**src/rtl/reorder_buffer_pkg.sv**
```systemverilog
// Purpose: shared widths for the reorder buffer and its register-file neighbours.
// Latency: n/a (types and constants only).
// Backpressure: n/a.
package reorder_buffer_pkg;

    // Result data width, matches the register file data bus.
    localparam int ROB_DATA_WIDTH = 32;
    // Physical register index width, matches the register file physical bus.
    localparam int ROB_PREG_WIDTH = 6;
    // Active-list index width; depth is 1 << ROB_TAG_WIDTH.
    localparam int ROB_TAG_WIDTH  = 5;

endpackage

```
**src/rtl/reorder_buffer.sv**
```systemverilog
// Purpose: in-order retirement of renamed instructions; drives the regfile write-back port.
// Latency: completion of the head entry at edge E retires at E+1, wb_* visible the cycle after.
// Backpressure: disp_ready = !full from pre-edge pointers; completions and retires never stall.
module reorder_buffer
    import reorder_buffer_pkg::*;
#(
    parameter int DATA_WIDTH = ROB_DATA_WIDTH,
    parameter int PREG_WIDTH = ROB_PREG_WIDTH,
    parameter int TAG_WIDTH  = ROB_TAG_WIDTH
) (
    input  logic                  clk,
    input  logic                  rst_n,
    input  logic                  flush_in,
    input  logic                  disp_valid,
    output logic                  disp_ready,
    input  logic                  disp_has_dest,
    input  logic [PREG_WIDTH-1:0] disp_preg_addr,
    output logic [TAG_WIDTH-1:0]  disp_tag,
    input  logic                  cmp_valid,
    input  logic [TAG_WIDTH-1:0]  cmp_tag,
    input  logic [DATA_WIDTH-1:0] cmp_data,
    output logic                  wb_retire_valid,
    output logic                  wb_write_enable,
    output logic [PREG_WIDTH-1:0] wb_physical_write_addr,
    output logic [DATA_WIDTH-1:0] wb_physical_write_data,
    output logic [TAG_WIDTH-1:0]  wb_active_list_index,
    output logic [TAG_WIDTH:0]    count
);

    localparam int DEPTH = 1 << TAG_WIDTH;

    // Pointers carry one extra wrap bit so full and empty are distinguishable.
    logic [TAG_WIDTH:0]    head;
    logic [TAG_WIDTH:0]    tail;
    logic [TAG_WIDTH-1:0]  head_idx;
    logic [TAG_WIDTH-1:0]  tail_idx;

    // Entry state is plain registers: completions write at random tags while retire reads head.
    logic [DEPTH-1:0]      ent_vld;
    logic [DEPTH-1:0]      ent_done;
    logic [DEPTH-1:0]      ent_has_dest;
    logic [PREG_WIDTH-1:0] ent_preg [DEPTH];
    logic [DATA_WIDTH-1:0] ent_dat  [DEPTH];

    logic full;
    logic disp_fire;
    logic cmp_fire;
    logic retire;

    assign head_idx   = head[TAG_WIDTH-1:0];
    assign tail_idx   = tail[TAG_WIDTH-1:0];
    assign full       = (head_idx == tail_idx) && (head[TAG_WIDTH] != tail[TAG_WIDTH]);
    assign disp_ready = !full;
    assign disp_tag   = tail_idx;
    assign count      = tail - head;

    assign disp_fire = disp_valid && disp_ready;
    // A completion to the entry being dispatched this cycle sees valid=0 and is dropped.
    assign cmp_fire  = cmp_valid && ent_vld[cmp_tag];
    // Retire needs done already registered, so it can never coincide with the first
    // completion of the same tag.
    assign retire    = ent_vld[head_idx] && ent_done[head_idx];

    // Entry array and pointer update; flush and reset discard everything in flight.
    always_ff @(posedge clk) begin
        if (!rst_n || flush_in) begin
            head     <= '0;
            tail     <= '0;
            ent_vld  <= '0;
            ent_done <= '0;
        end else begin
            if (cmp_fire) begin
                ent_done[cmp_tag] <= 1'b1;
                ent_dat[cmp_tag]  <= cmp_data;
            end
            // Dispatch never targets the head slot while it holds a live entry (that is full).
            if (disp_fire) begin
                ent_vld[tail_idx]      <= 1'b1;
                ent_done[tail_idx]     <= 1'b0;
                ent_has_dest[tail_idx] <= disp_has_dest;
                ent_preg[tail_idx]     <= disp_preg_addr;
                tail                   <= tail + 1'b1;
            end
            // Placed last so a retire clear wins over any late re-completion of the head.
            if (retire) begin
                ent_vld[head_idx]  <= 1'b0;
                ent_done[head_idx] <= 1'b0;
                head               <= head + 1'b1;
            end
        end
    end

    // Registered write-back port: a one-cycle pulse per retire, all zero otherwise.
    always_ff @(posedge clk) begin
        if (!rst_n || flush_in || !retire) begin
            wb_retire_valid        <= 1'b0;
            wb_write_enable        <= 1'b0;
            wb_physical_write_addr <= '0;
            wb_physical_write_data <= '0;
            wb_active_list_index   <= '0;
        end else begin
            wb_retire_valid        <= 1'b1;
            // Physical register 0 is hardwired, so it is never written.
            wb_write_enable        <= ent_has_dest[head_idx] && (ent_preg[head_idx] != '0);
            wb_physical_write_addr <= ent_preg[head_idx];
            wb_physical_write_data <= ent_dat[head_idx];
            wb_active_list_index   <= head_idx;
        end
    end

endmodule

```
**config.mk**
```make
export PLATFORM = ihp-sg13g2
export DESIGN_NAME = reorder_buffer
export DESIGN_NICKNAME = d
export VERILOG_FILES = /design/src/rtl/reorder_buffer_pkg.sv /design/src/rtl/reorder_buffer.sv
export SDC_FILE = /design/constraint.sdc
export NUM_CORES = 1
export LEC_CHECK = 0
export CORE_ASPECT_RATIO = 1.75
export CORE_MARGIN = 18
export CORE_UTILIZATION = 35
export CTS_BUF_LIST = sg13g2_buf_16
export CTS_CLUSTER_SIZE = 7
export DETAILED_ROUTE_END_ITERATION = 16
export DONT_BUFFER_PORTS = 1
export SLEW_MARGIN = 20
export SYNTH_ARGS = -nofsm -noshare
export SYNTH_HDL_FRONTEND = slang
export SYNTH_SLANG_ARGS = --single-unit
```
**constraint.sdc**
```tcl
create_clock -name clk -period 5.2 [get_ports clk]
set_clock_uncertainty 0.15 [all_clocks]
set_input_delay 1.04 -clock clk [delete_from_list [all_inputs] [get_ports clk]]
set_output_delay 1.04 -clock clk [all_outputs]
set_load 0.02 [all_outputs]
```
After elaboration in Yosys (flattened, before gate mapping) --
Memory sizes are Yosys's and may differ from the RTL's. A register that Yosys moved wholly into a read port is not among the register bits. Index checks and enable logic that the tools add are counted.
Cells by class: reduce and logical (&&, ||, !) cells 15, div/mod/pow operators 0, equal/unequal tests 2, $mul 0, bitwise gates (word level) 8, $add $sub $neg 3, shift-type cells 0, order comparisons 6, muxes and demuxes 32
Operators with widths (number):
- $mux W32 | 8
- $and A32 B32 Y32 | 3
- $not A32 Y32 | 2
- $or A32 B32 Y32 | 2
- $bwmux W32 | 1
- $bmux W1 S5 | 4
- $lt A5 B6 Y1 const B | 3
- $demux W1 S5 | 3
- $ge A5 B1 Y1 const B | 3
- $mux W1 | 14
- $add A6 B1 Y6 const B | 2
- $mux W5 | 2
- $logic_and A1 B1 Y1 | 8
- $reduce_bool A6 Y1 | 1
- $sub A6 B6 Y6 | 1
- $eq A5 B5 Y1 | 1
- $logic_not A1 Y1 | 3
- $logic_or A1 B1 Y1 | 2
- $reduce_and A2 Y1 | 1
- $ne A1 B1 Y1 | 1
- $not A1 Y1 | 1
Word-level totals: ROM bits 0, register bits 121, latch bits 0, memory bits (writable) 1216, logic and storage cells 77, memories kept 2
Memories:
- ent_dat | words 32, width 32, read ports 1, clocked after memory_dff 1, wr ports 1, RTL line reorder_buffer.sv:43 | logic [DATA_WIDTH-1:0] ent_dat [DEPTH];
- ent_preg | words 32, width 6, read ports 1, clocked after memory_dff 1, wr ports 1, RTL line reorder_buffer.sv:42 | logic [PREG_WIDTH-1:0] ent_preg [DEPTH];

Longest topological paths before layout --
Gate-level depths: netlist of run 1.
depth in word-level cells 12, gate-level depth with buffers 13, depth with buffers taken out 7

Worst setup path before layout of run 1 --
OpenSTA, ideal clock, no wires.
path type input port to flip-flop, start point input cmp_tag[0], end point memory ent_dat[18][10] (netlist bit), data required time 4928 ps, arrival time 2295 ps, stages on the path 13, slack 2632 ps, path buffers 7, cell sequence buf_8 -> buf_16 -> mux4_1 -> a22oi_1 -> and3_2 -> buf_4 -> a21oi_2 -> buf_8 -> buf_16 -> nand2_1 -> buf_4 -> buf_8 -> mux2_1
Between the ends: word-level cells in the longest chain between the ends 6
RTL lines:
- start, declared | RTL line reorder_buffer.sv:20 | input logic [TAG_WIDTH-1:0] cmp_tag,
- $bmux W1 S5 | RTL line reorder_buffer.sv:59 | assign cmp_fire = cmp_valid && ent_vld[cmp_tag];
- $mux W1 (implied by the code) | RTL line reorder_buffer.sv:59
- $logic_and A1 B1 Y1 | RTL line reorder_buffer.sv:59
- $mux W1 | RTL line reorder_buffer.sv:72 | if (cmp_fire) begin
- $mux W1 | RTL line reorder_buffer.sv:66 | if (!rst_n || flush_in) begin
- $mux W1 (implied by the code) | RTL line reorder_buffer.sv:74 | ent_dat[cmp_tag] <= cmp_data;
- end, declared | RTL line reorder_buffer.sv:43
Parallel ways exist; a longest one is shown, timed or not. The select of a mux whose other input is x is not followed.

Worst setup path after layout of run 1 --
start point register head[0], end point register wb_physical_write_data[13], read port of ent_dat
Between the ends: word-level cells in the longest chain between the ends 5, elaborated cells between the ends (all ways) 7
RTL lines:
- start, declared | RTL line reorder_buffer.sv:33 | logic [TAG_WIDTH:0] head;
- start signal, assigned | RTL line reorder_buffer.sv:88 | head <= head + 1'b1;
- $bmux W1 S5 | RTL line reorder_buffer.sv:62 | assign retire = ent_vld[head_idx] && ent_done[head_idx];
- $mux W1 (implied by the code) | RTL line reorder_buffer.sv:62
- $logic_and A1 B1 Y1 | RTL line reorder_buffer.sv:62
- $logic_not A1 Y1 | RTL line reorder_buffer.sv:95 | if (!rst_n || flush_in || !retire) begin
- $logic_or A1 B1 Y1 | RTL line reorder_buffer.sv:95
- end, declared | RTL line reorder_buffer.sv:25 | output logic [DATA_WIDTH-1:0] wb_physical_write_data,
Parallel ways exist; a longest one is shown, timed or not. The select of a mux whose other input is x is not followed. A chain may end at the register's enable or synchronous reset.

==> flow_summary.yaml, run 1 <==
sta:
  relSlewSlack: 0.564
  tightest_slew_ns: 1.09
  drv_fanout: 1
  fin_crit_ns: 3.23
  finalSetupViolCount: 0
  post-route-period-util: 0.621
  fin_ws_ns: 1.97
  hold_violations: 0
  timing.fmax_mhz: 310
  rsz0062_at_grt: "no"
  slew_viol_final: 0
  whs_ns: 0.134
  setup-tns-final_ns: 0
clocking:
  cts_max_path_buffers: 4
  cts.sink_count: 1374
  cts-root-buf: "buf_16"
  cts-buffers-inserted: 238
  clk_latency_ns: 0.41
  post-cts-setup-buffer-count: 0
  cts.clk_slew.worst_paths_ns: 0.03
  ctsHoldBuffers: 0
  cts_tree: "done"
  htreeDepth: 5
  post_cts_resized: 0
cells_and_area:
  drive_above_1_share: 0.0513
  fill_cells: 19100
  final_cell_mix: "dfrbpq_1, tiehi, mux2_1"
  stdcell_count: 5717
  nNetsFinal: 5748
  syn2layout_area_growth_pct: 14.6
floorplanning:
  core-area_um2: 334000
  die_area_um2: 380000
  start_util: 0.352
  std_cell_rows: 202
  die_w_um: 474
  chipHeight_um: 802
  ioPinCount: 106
  tap_cells: 0
power_and_ir_drop:
  power.internal_mw: 21.5
  pwr_density_cell_nw_per_um2: 187
  p_seq_frac: 0.572
  power.share.clock: 0.419
  switching_share: 0.145
  total_power_mw: 25.1
  combPwrFrac: 0.009
  switchingPower_mw: 3.64
  ir_drop_mv: 7.01
  leakage_nw: 13400
worst_setup_path:
  crit_buf_inv: 5
  slowest_delay_ns: 0.40
  crit_chain: "buf_2 -> buf_1 -> buf_1 -> buf_1 -> buf_1 -> mux4_1 -> a22oi_1 -> nand4_1 -> and2_1"
  startpoint: "head[0]"
  timing.rr.start: "head[0]"
  r2r_cells: 9
  cp_data_required_time_ns: 5.34
  cpMostUsedCell: "buf_1"
  worstSetupEndpointType: "flop"
  cp.depth: 9
  critical_path.max_fanout: 8
  cp_top_family: "buffers and inverters"
  crit_slowest_cell: "dfrbpq_1"
  worstSetupPathType: "flop to flop"
  startpoint_type: "flop"
  cp.arrival_ns: 3.36
synthesis:
  synth_cells: 4244
  synthesis.area_um2: 117000
  yosysSeqAreaShare: 0.573
  ys_ff_latch: 1374
  syn_avg_cell_area_um2: 27.7
  yosysWarnings: 1
  synth_flop_cell: "dfrbpq_1"
  yosysUniqueCellTypes: 40
global_routing:
  grt_pass1_wl_um: 353000
  grt_max_degree: 33
  antenna_found_initial: 4
  gr-total-overflow: 0
  grt_pass1_vias: 39600
  grt_usage: 0.0826
routing:
  wl_metal3_um: 98700
  vias: 37700
  ant_nets: 0
  totalWireLength_um: 249000
  drtPass1Iterations: 5
  metal2_length_um: 143000
  route.detailed.drc: 0
  avgViaCountPerCell: 6.59
  routedWlPerCell_um: 43.5
  route.metal4.wl_um: 7250
  top_layer: "Metal5"
  drt_iter0_markers: 2280
hold_path:
  holdPathStages: 2
  hp-start: "ent_done[0]"
  hold_path.class: "flop to flop"
placement:
  routabilityCongestion: 0.459
  port_buffers: 0
  placed_cells: 5459
  place_ws_ns: 1.51
  hpwl_um: 183000
flow_run:
  maxCapViolations: 0
run_status:
  status: "complete, but fails checks"
  violations: "max-fanout violations"
-- worst min-delay path, cell delays in order, from the launching register on --
cell and delay (ns):
dfrbpq_1 0.17, a21oi_1 0.04, nor2b_1 0.03
-- Yosys cell counts, types with 11 or more instances --
cell         n  area share
buf_1      246       0.015
buf_4       58      0.0072
inv_1       30      0.0014
buf_16      19      0.0073
nor2_1      58      0.0036
mux4_1     332        0.11
nor2b_1     29      0.0022
xnor2_1     15      0.0019
a21o_1      20      0.0022
nor3_1      46      0.0036
nor4_1      19      0.0018
o21ai_1     11     0.00085
nand4_1     39      0.0036
nand2_1     45      0.0028
nand3_1     43      0.0033
a21oi_1     44      0.0034
dfrbpq_1  1374        0.57
and4_1      12      0.0015
a22oi_1    135       0.012
a221oi_1    29      0.0036
nand2b_1    20      0.0015
buf_2       99      0.0077
buf_8      114       0.023
and2_1      62      0.0048
and3_1      45      0.0049
mux2_1    1261        0.19
-- worst paths after layout --
| kind | endpoint | slack (ns) |
|---|---|---|
| hold / removal | ent_done[0] | 0.13 |
| setup reg to reg | wb_physical_write_data[13] | 1.97 |
| hold reg to reg | ent_done[0] | 0.13 |
| setup / recovery | wb_physical_write_data[13] | 1.97 |
-- through the flow --
step / area [um^2] / utilization
after floorplan: 127000 / -
after global placement: 123000 / 0.369
after detailed placement: 123000 / 0.369
after CTS: 135000 / 0.403
after global routing: 135000 / 0.403
final: 135000 / 0.403
-- final cells by class --
type                       instances  area (um^2)  area share
sequential                      1374        67300       0.500
inverter                          32          181     0.00135
clock inverter                     2         16.3    0.000121
tie                             1374         9970      0.0741
timing repair buffer             378         2790      0.0208
antenna                            3         16.3    0.000121
multi-input combinational       2301        42800       0.318
clock buffer                     253        11500      0.0853
-- flip-flops by register name, indices dropped and copies added, names as in the netlist, named ones only --
register                count
head                        6
wb_write_enable             1
ent_preg                  192
wb_retire_valid             1
ent_done                   32
wb_physical_write_data     32
wb_physical_write_addr      6
ent_vld                    32
tail                        6
wb_active_list_index        5
ent_dat                  1024
ent_has_dest               32
-- logic make-up after synthesis --
family	Yosys count	share of synthesized area
buf+inv	568	0.0618
compound gates	245	0.0232
flops	1374	0.573
other cells	1	0.0000618
mux	1593	0.303
simple gates	445	0.0367
xor+xnor	18	0.00223
-- per-layer routing --
| metal | GRT usage | up-vias |
|---|---|---|
| Metal2 | 0.220 | 18200 |
| Metal1 | - | 18600 |
| Metal4 | 0.00226 | 5 |
| Metal5 | 0 | - |
| Metal3 | 0.118 | 804 |
-- power groups by stage --
stage	Sequential [mW]	Combinational, mW	Clock (mW)
finish	14.4	0.229	10.5
global route	14.4	0.259	10.9
CTS	14.4	0.209	10.5
detailed placement	14.5	0.208	0
global placement	14.5	0.207	0
floorplan	14.5	0.265	0
(Power assumes the default switching activity.)
==> run 2: changes to the inputs <==
- ABC_AREA: default -> 1
- clock period: 5.2 -> 3.2 ns (I/O delays scaled with it)
==> flow_summary.yaml, run 2 <==
floorplanning:
  std_cell_rows: 212
  ioPinCount: 106
  start_util: 0.352
  chipHeight_um: 842
  core-area_um2: 369000
  die_area_um2: 418000
  tap_cells: 0
  die_w_um: 497
cells_and_area:
  top_register: "ent_dat"
  ff_latch_area_um2: 67300
  syn2layout_area_growth_pct: 14.4
  drive_above_1_share: 0.0972
  nNetsFinal: 9831
  n_antenna_cell: 0
  layout_commonest_cell: "nand2_1"
  fill_cells: 22800
  largest_register_ffs: 1024
  final_cell_mix: "nand2_1, dfrbpq_1, tiehi"
  multi_input_area_um2: 49500
  fin_area_um2: 149000
  top_regs: "ent_dat x1024, ent_preg x192"
  fin_util: 0.403
sta:
  slew_viol_final: 0
  setup-tns-final_ns: 0
  hold_violations: 0
  fin_crit_ns: 3.19
  whs_ns: 0.130
  post-route-period-util: 0.996
  drv_fanout: 0
  relSlewSlack: 0.778
  rsz0062_at_grt: "no"
  tightest_slew_ns: 0.557
  finalSetupViolCount: 0
  timing.fmax_mhz: 314
placement:
  hpwl_um: 282000
  place_area_um2: 137000
  port_buffers: 0
  routabilityCongestion: 0.515
worst_setup_path:
  cpMostUsedCell: "buf_1"
  cp.arrival_ns: 3.29
  cp_data_required_time_ns: 3.31
  timing.rr.start: "head[0]"
  worstSetupEndpointType: "flop"
  slowest_delay_ns: 0.32
  crit_chain: "buf_1 -> nor2_2 -> buf_2 -> buf_2 -> buf_2 -> buf_1 -> buf_1 -> buf_1 -> buf_1 -> buf_1 -> a22oi_1 -> a21oi_1 -> nor4_1 -> a21oi_1"
  worstSetupPathType: "flop to flop"
  startpoint: "head[0]"
  critical_path.max_fanout: 8
  crit_slowest_cell: "nor4_1"
  startpoint_type: "flop"
  r2r_cells: 14
routing:
  routedWlPerCell_um: 37.8
  route.detailed.drc: 0
  drt_iter0_markers: 6554
  avgViaCountPerCell: 6.85
  route.metal4.wl_um: 41900
  ant_nets: 0
  drtPass1Iterations: 8
  vias: 67100
  totalWireLength_um: 370000
  wl_metal3_um: 146000
  metal2_length_um: 181000
synthesis:
  synth_cells: 7931
  synth.most_common_cell: "nand2_1"
  synth_flop_cell: "dfrbpq_1"
  ys_ff_latch: 1374
  synthTopCellsByArea: "dfrbpq_1, nand2_1, nand4_1, a22oi_1, buf_8"
  yosysTopAreaCell: "dfrbpq_1"
  yosysSeqAreaShare: 0.518
  yosysWarnings: 1
  synthTopCellsByCount: "nand2_1, dfrbpq_1, nand4_1"
  syn_avg_cell_area_um2: 16.4
  synth_top_cell_area_share: 0.518
  yosysUniqueCellTypes: 31
  synthesis.area_um2: 130000
global_routing:
  grt_pass1_wl_um: 528000
  grt_max_degree: 33
  gr-total-overflow: 0
  antenna_found_initial: 5
  grt_pass1_vias: 62700
  grt_usage: 0.111
power_and_ir_drop:
  leakage_nw: 14400
  pwr_density_cell_nw_per_um2: 278
  total_power_mw: 41.4
  ir_drop_mv: 11.0
flow_run:
  maxCapViolations: 0
clocking:
  htreeDepth: 5
  cts.clk_slew.worst_paths_ns: 0.02
  cts-buffers-inserted: 238
  cts_max_path_buffers: 4
  cts.sink_count: 1374
  cts_tree: "done"
  clk_latency_ns: 0.41
  cts-root-buf: "buf_16"
hold_path:
  hp-start: "ent_done[31]"
  holdPathStages: 2
  hold_path.class: "flop to flop"
run_status:
  status: "finished clean"
-- run 2: cell families after synthesis --
logic type / synth area share
simple gates: 0.290
buf+inv: 0.101
xor+xnor: 0.00123
other cells: 0.0000559
flops: 0.518
compound gates: 0.0899
-- run 2: power breakdown --
part	total (mW)	internal [mW]	switching [mW]
logic	0.761	0.139	0.621
registers	23.4	23.3	0.0203
clock network	17.3	11.5	5.77
-- run 2: cell type report --
cell class                      count  area share
Clock buffer                      253      0.0772
Clock inverter                      2    0.000122
Inverter                           92     0.00376
Multi-Input combinational cell   5493       0.333
Sequential cell                  1374       0.453
Tie cell                         1374      0.0671
Timing Repair Buffer             1209      0.0663
-- run 2: per-layer routing --
| layer | GRT usage | part of all wire | vias up |
|---|---|---|---|
| Metal3 | 0.157 | 0.40 | 4174 |
| Metal1 | - | - | 30900 |
| Metal4 | 0.0151 | 0.11 | 64 |
| Metal5 | 0 | 0.0013 | - |
| Metal2 | 0.284 | 0.49 | 32000 |
-- run 2: metrics by stage --
step,setup slack (ns),instances
after floorplan,1.17,9304
after global placement,0.0471,9541
after detailed placement,0.0425,9541
after CTS,0.112,9796
after global routing,0.0222,9797
final,0.0128,9797
-- run 2: worst max-delay path: cells and delay by family, from the launching register on --
| family | cells | cell delay (ns) |
|---|---|---|
| simple gates | 2 | 0.48 |
| compound gates | 3 | 0.41 |
| flops | 1 | 0.29 |
| buf+inv | 9 | 1.70 |
-- run 2: worst paths after layout --
check / end / slack (ns)
worst max register to register: wb_physical_write_data[2] / 0.01
worst max-delay path: wb_physical_write_data[2] / 0.01
worst min-delay path: ent_done[31] / 0.13
worst min register to register: ent_done[31] / 0.13
-- run 2: timing repair --
action / 4_1_cts / 5_1_grt
hold buffers: 0 / 1
setup endpoints to repair: 0 / 5
endpoints found under the hold margin: 0 / 1
setup buffers: 0 / 0
gates resized for setup: 0 / 3
==> run 3: changes to the inputs <==
- MAX_ROUTING_LAYER: default -> Metal4
- SLEW_MARGIN: 20 -> default
- clock period: 3.2 -> 2.9 ns (I/O delays scaled with it)
==> flow_summary.yaml, run 3 (synthesis results as in run 2) <==
worst_setup_path:
  cp.arrival_ns: 3.00
  crit_chain: "buf_1 -> nand2_2 -> inv_2 -> buf_2 -> nand2_1 -> nand2_1 -> nor2_1 -> nor2_1 -> nor2_1 -> nand2_1 -> nor2_1 -> nor2_2 -> buf_1 -> nand2_1 -> inv_2 -> a21oi_1"
  crit_slowest_cell: "nand2_1"
  r2r_cells: 16
  startpoint_type: "flop"
  cp_data_required_time_ns: 3.02
  worstSetupPathType: "flop to flop"
  critical_path.max_fanout: 8
  rr_endpoint: "ent_vld[27]"
  r2r_setup_slack_ns: 0.02
  timing.rr.start: "head[0]"
  slowest_delay_ns: 0.46
  worstSetupEndpointType: "flop"
run_status:
  status: "complete, but fails checks"
  violations: "max-fanout violations"
routing:
  totalWireLength_um: 372000
  routedWlPerCell_um: 37.7
  drtPass1Iterations: 5
  avgViaCountPerCell: 6.80
  ant_nets: 0
  drt_iter0_markers: 6116
  vias: 67200
  route.detailed.drc: 0
floorplanning:
  start_util: 0.352
  die_area_um2: 418000
  chipHeight_um: 842
  tap_cells: 0
  std_cell_rows: 212
  core-area_um2: 369000
  die_w_um: 497
  ioPinCount: 106
cells_and_area:
  fin_util: 0.406
  largest_register_ffs: 1024
  fill_cells: 22700
  nNetsFinal: 9887
  top_register: "ent_dat"
  layout_commonest_cell: "nand2_1"
  final_cell_mix: "nand2_1, tiehi, dfrbpq_1"
  drive_above_1_share: 0.102
  top_regs: "ent_dat x1024, ent_preg x192"
  syn2layout_area_growth_pct: 15.1
placement:
  hpwl_um: 283000
  routabilityCongestion: 0.638
  port_buffers: 0
sta:
  tightest_slew_ns: 0.619
  timing.fmax_mhz: 347
  rsz0062_at_grt: "yes"
  drv_fanout: 2
  post-route-period-util: 0.992
  whs_ns: 0.131
  hold_violations: 0
  slew_viol_final: 0
  fin_crit_ns: 2.88
  relSlewSlack: 0.753
  finalSetupViolCount: 0
  setup-tns-final_ns: 0
global_routing:
  grt_usage: 0.152
  grt_max_degree: 33
  antenna_found_initial: 4
  grt_pass1_vias: 63100
  gr-total-overflow: 0
  grt_pass1_wl_um: 528000
power_and_ir_drop:
  pwr_density_cell_nw_per_um2: 306
  switching_share: 0.156
  total_power_mw: 45.8
  combPwrFrac: 0.019
  ir_drop_mv: 15.7
  leakage_nw: 14400
  power.share.clock: 0.418
  power.internal_mw: 38.6
  switchingPower_mw: 7.13
  p_seq_frac: 0.563
clocking:
  cts-buffers-inserted: 238
  cts-root-buf: "buf_16"
  cts.sink_count: 1374
  clk_latency_ns: 0.42
  cts.clk_slew.worst_paths_ns: 0.03
  cts_max_path_buffers: 4
  htreeDepth: 5
  cts_tree: "done"
hold_path:
  holdPathStages: 2
  whs_endpoint: "ent_done[31]"
  hold_path.class: "flop to flop"
  hp-start: "ent_done[31]"
flow_run:
  maxCapViolations: 0
==> run 3: cell types whose count changed in the layout (fill, tap and decap cells not counted), moves of 3 or more <==
cell	change
a21oi_2	+3
antennanp	+32
buf_2	+31
buf_1	-3
a21oi_1	-3
buf_4	+14
dlygate4sd3_1	+13
==> run 3: layout make-up <==
type                       count  area (um^2)  share of cell area
antenna                       32          174             0.00116
timing repair buffer        1265        10500              0.0704
inverter                      92          561             0.00375
clock buffer                 254        11500              0.0770
multi-input combinational   5493        49500               0.331
sequential                  1374        67300               0.450
tie                         1374         9970              0.0667
==> run 3: critical path: cells and delay by family (launching register included) <==
| kind | cells | cell delay, ns |
|---|---|---|
| and+or+nand+nor | 10 | 1.23 |
| buffers and inverters | 5 | 0.98 |
| DFF | 1 | 0.27 |
| AOI/OAI and AO/OA | 1 | 0.11 |
==> run 3: metrics by stage <==
stage	cells	cell area, um^2	worst slack (ns)
final	9884	150000	0.0219
after global routing	9884	150000	-0.0830
after CTS	9844	149000	0.0127
after detailed placement	9582	138000	-0.180
after global placement	9581	138000	-0.167
after floorplan	9304	140000	0.930
==> run 3: power by group through the flow <==
stage | logic (mW) | clock network (mW) | registers, mW
6_report | 0.861 | 19.1 | 25.8
5_1_grt | 0.952 | 19.8 | 25.8
4_1_cts | 0.791 | 19.1 | 25.8
3_5_place_dp | 0.778 | 0 | 26.0
3_3_place_gp | 0.773 | 0 | 26.0
2_1_floorplan | 0.668 | 0 | 26.0
==> run 3: routing by layer <==
metal   wire (um)  up-vias  GRT usage
Metal1          -    31100          -
Metal2     183000    32000      0.282
Metal3     148000     4090      0.158
Metal5          0        -          -
Metal4      41000        0     0.0171
==> run 3: how the worst max path moves through the flow <==
| stage | startpoint | to | slack [ns] | depth (start not counted) |
|---|---|---|---|---|
| final | head[0] | ent_vld[27] | 0.02 | 16 |
| after global routing | head[0] | ent_done[19] | -0.08 | 16 |
| after CTS | head[0] | wb_physical_write_data[11] | 0.01 | 14 |
| after detailed placement | head[0] | wb_physical_write_data[13] | -0.18 | 16 |
| after global placement | head[0] | wb_physical_write_data[13] | -0.17 | 16 |
| after floorplan | cmp_tag[1] | ent_dat[12][11] | 0.93 | 17 |
==> run 3: what timing repair did <==
item                                   CTS  global route
hold buffers                             8             6
pin swaps                                0             2
setup endpoints to repair               12            50
resized for setup                        5            13
setup buffers                            0             2
endpoints found under the hold margin   19            40
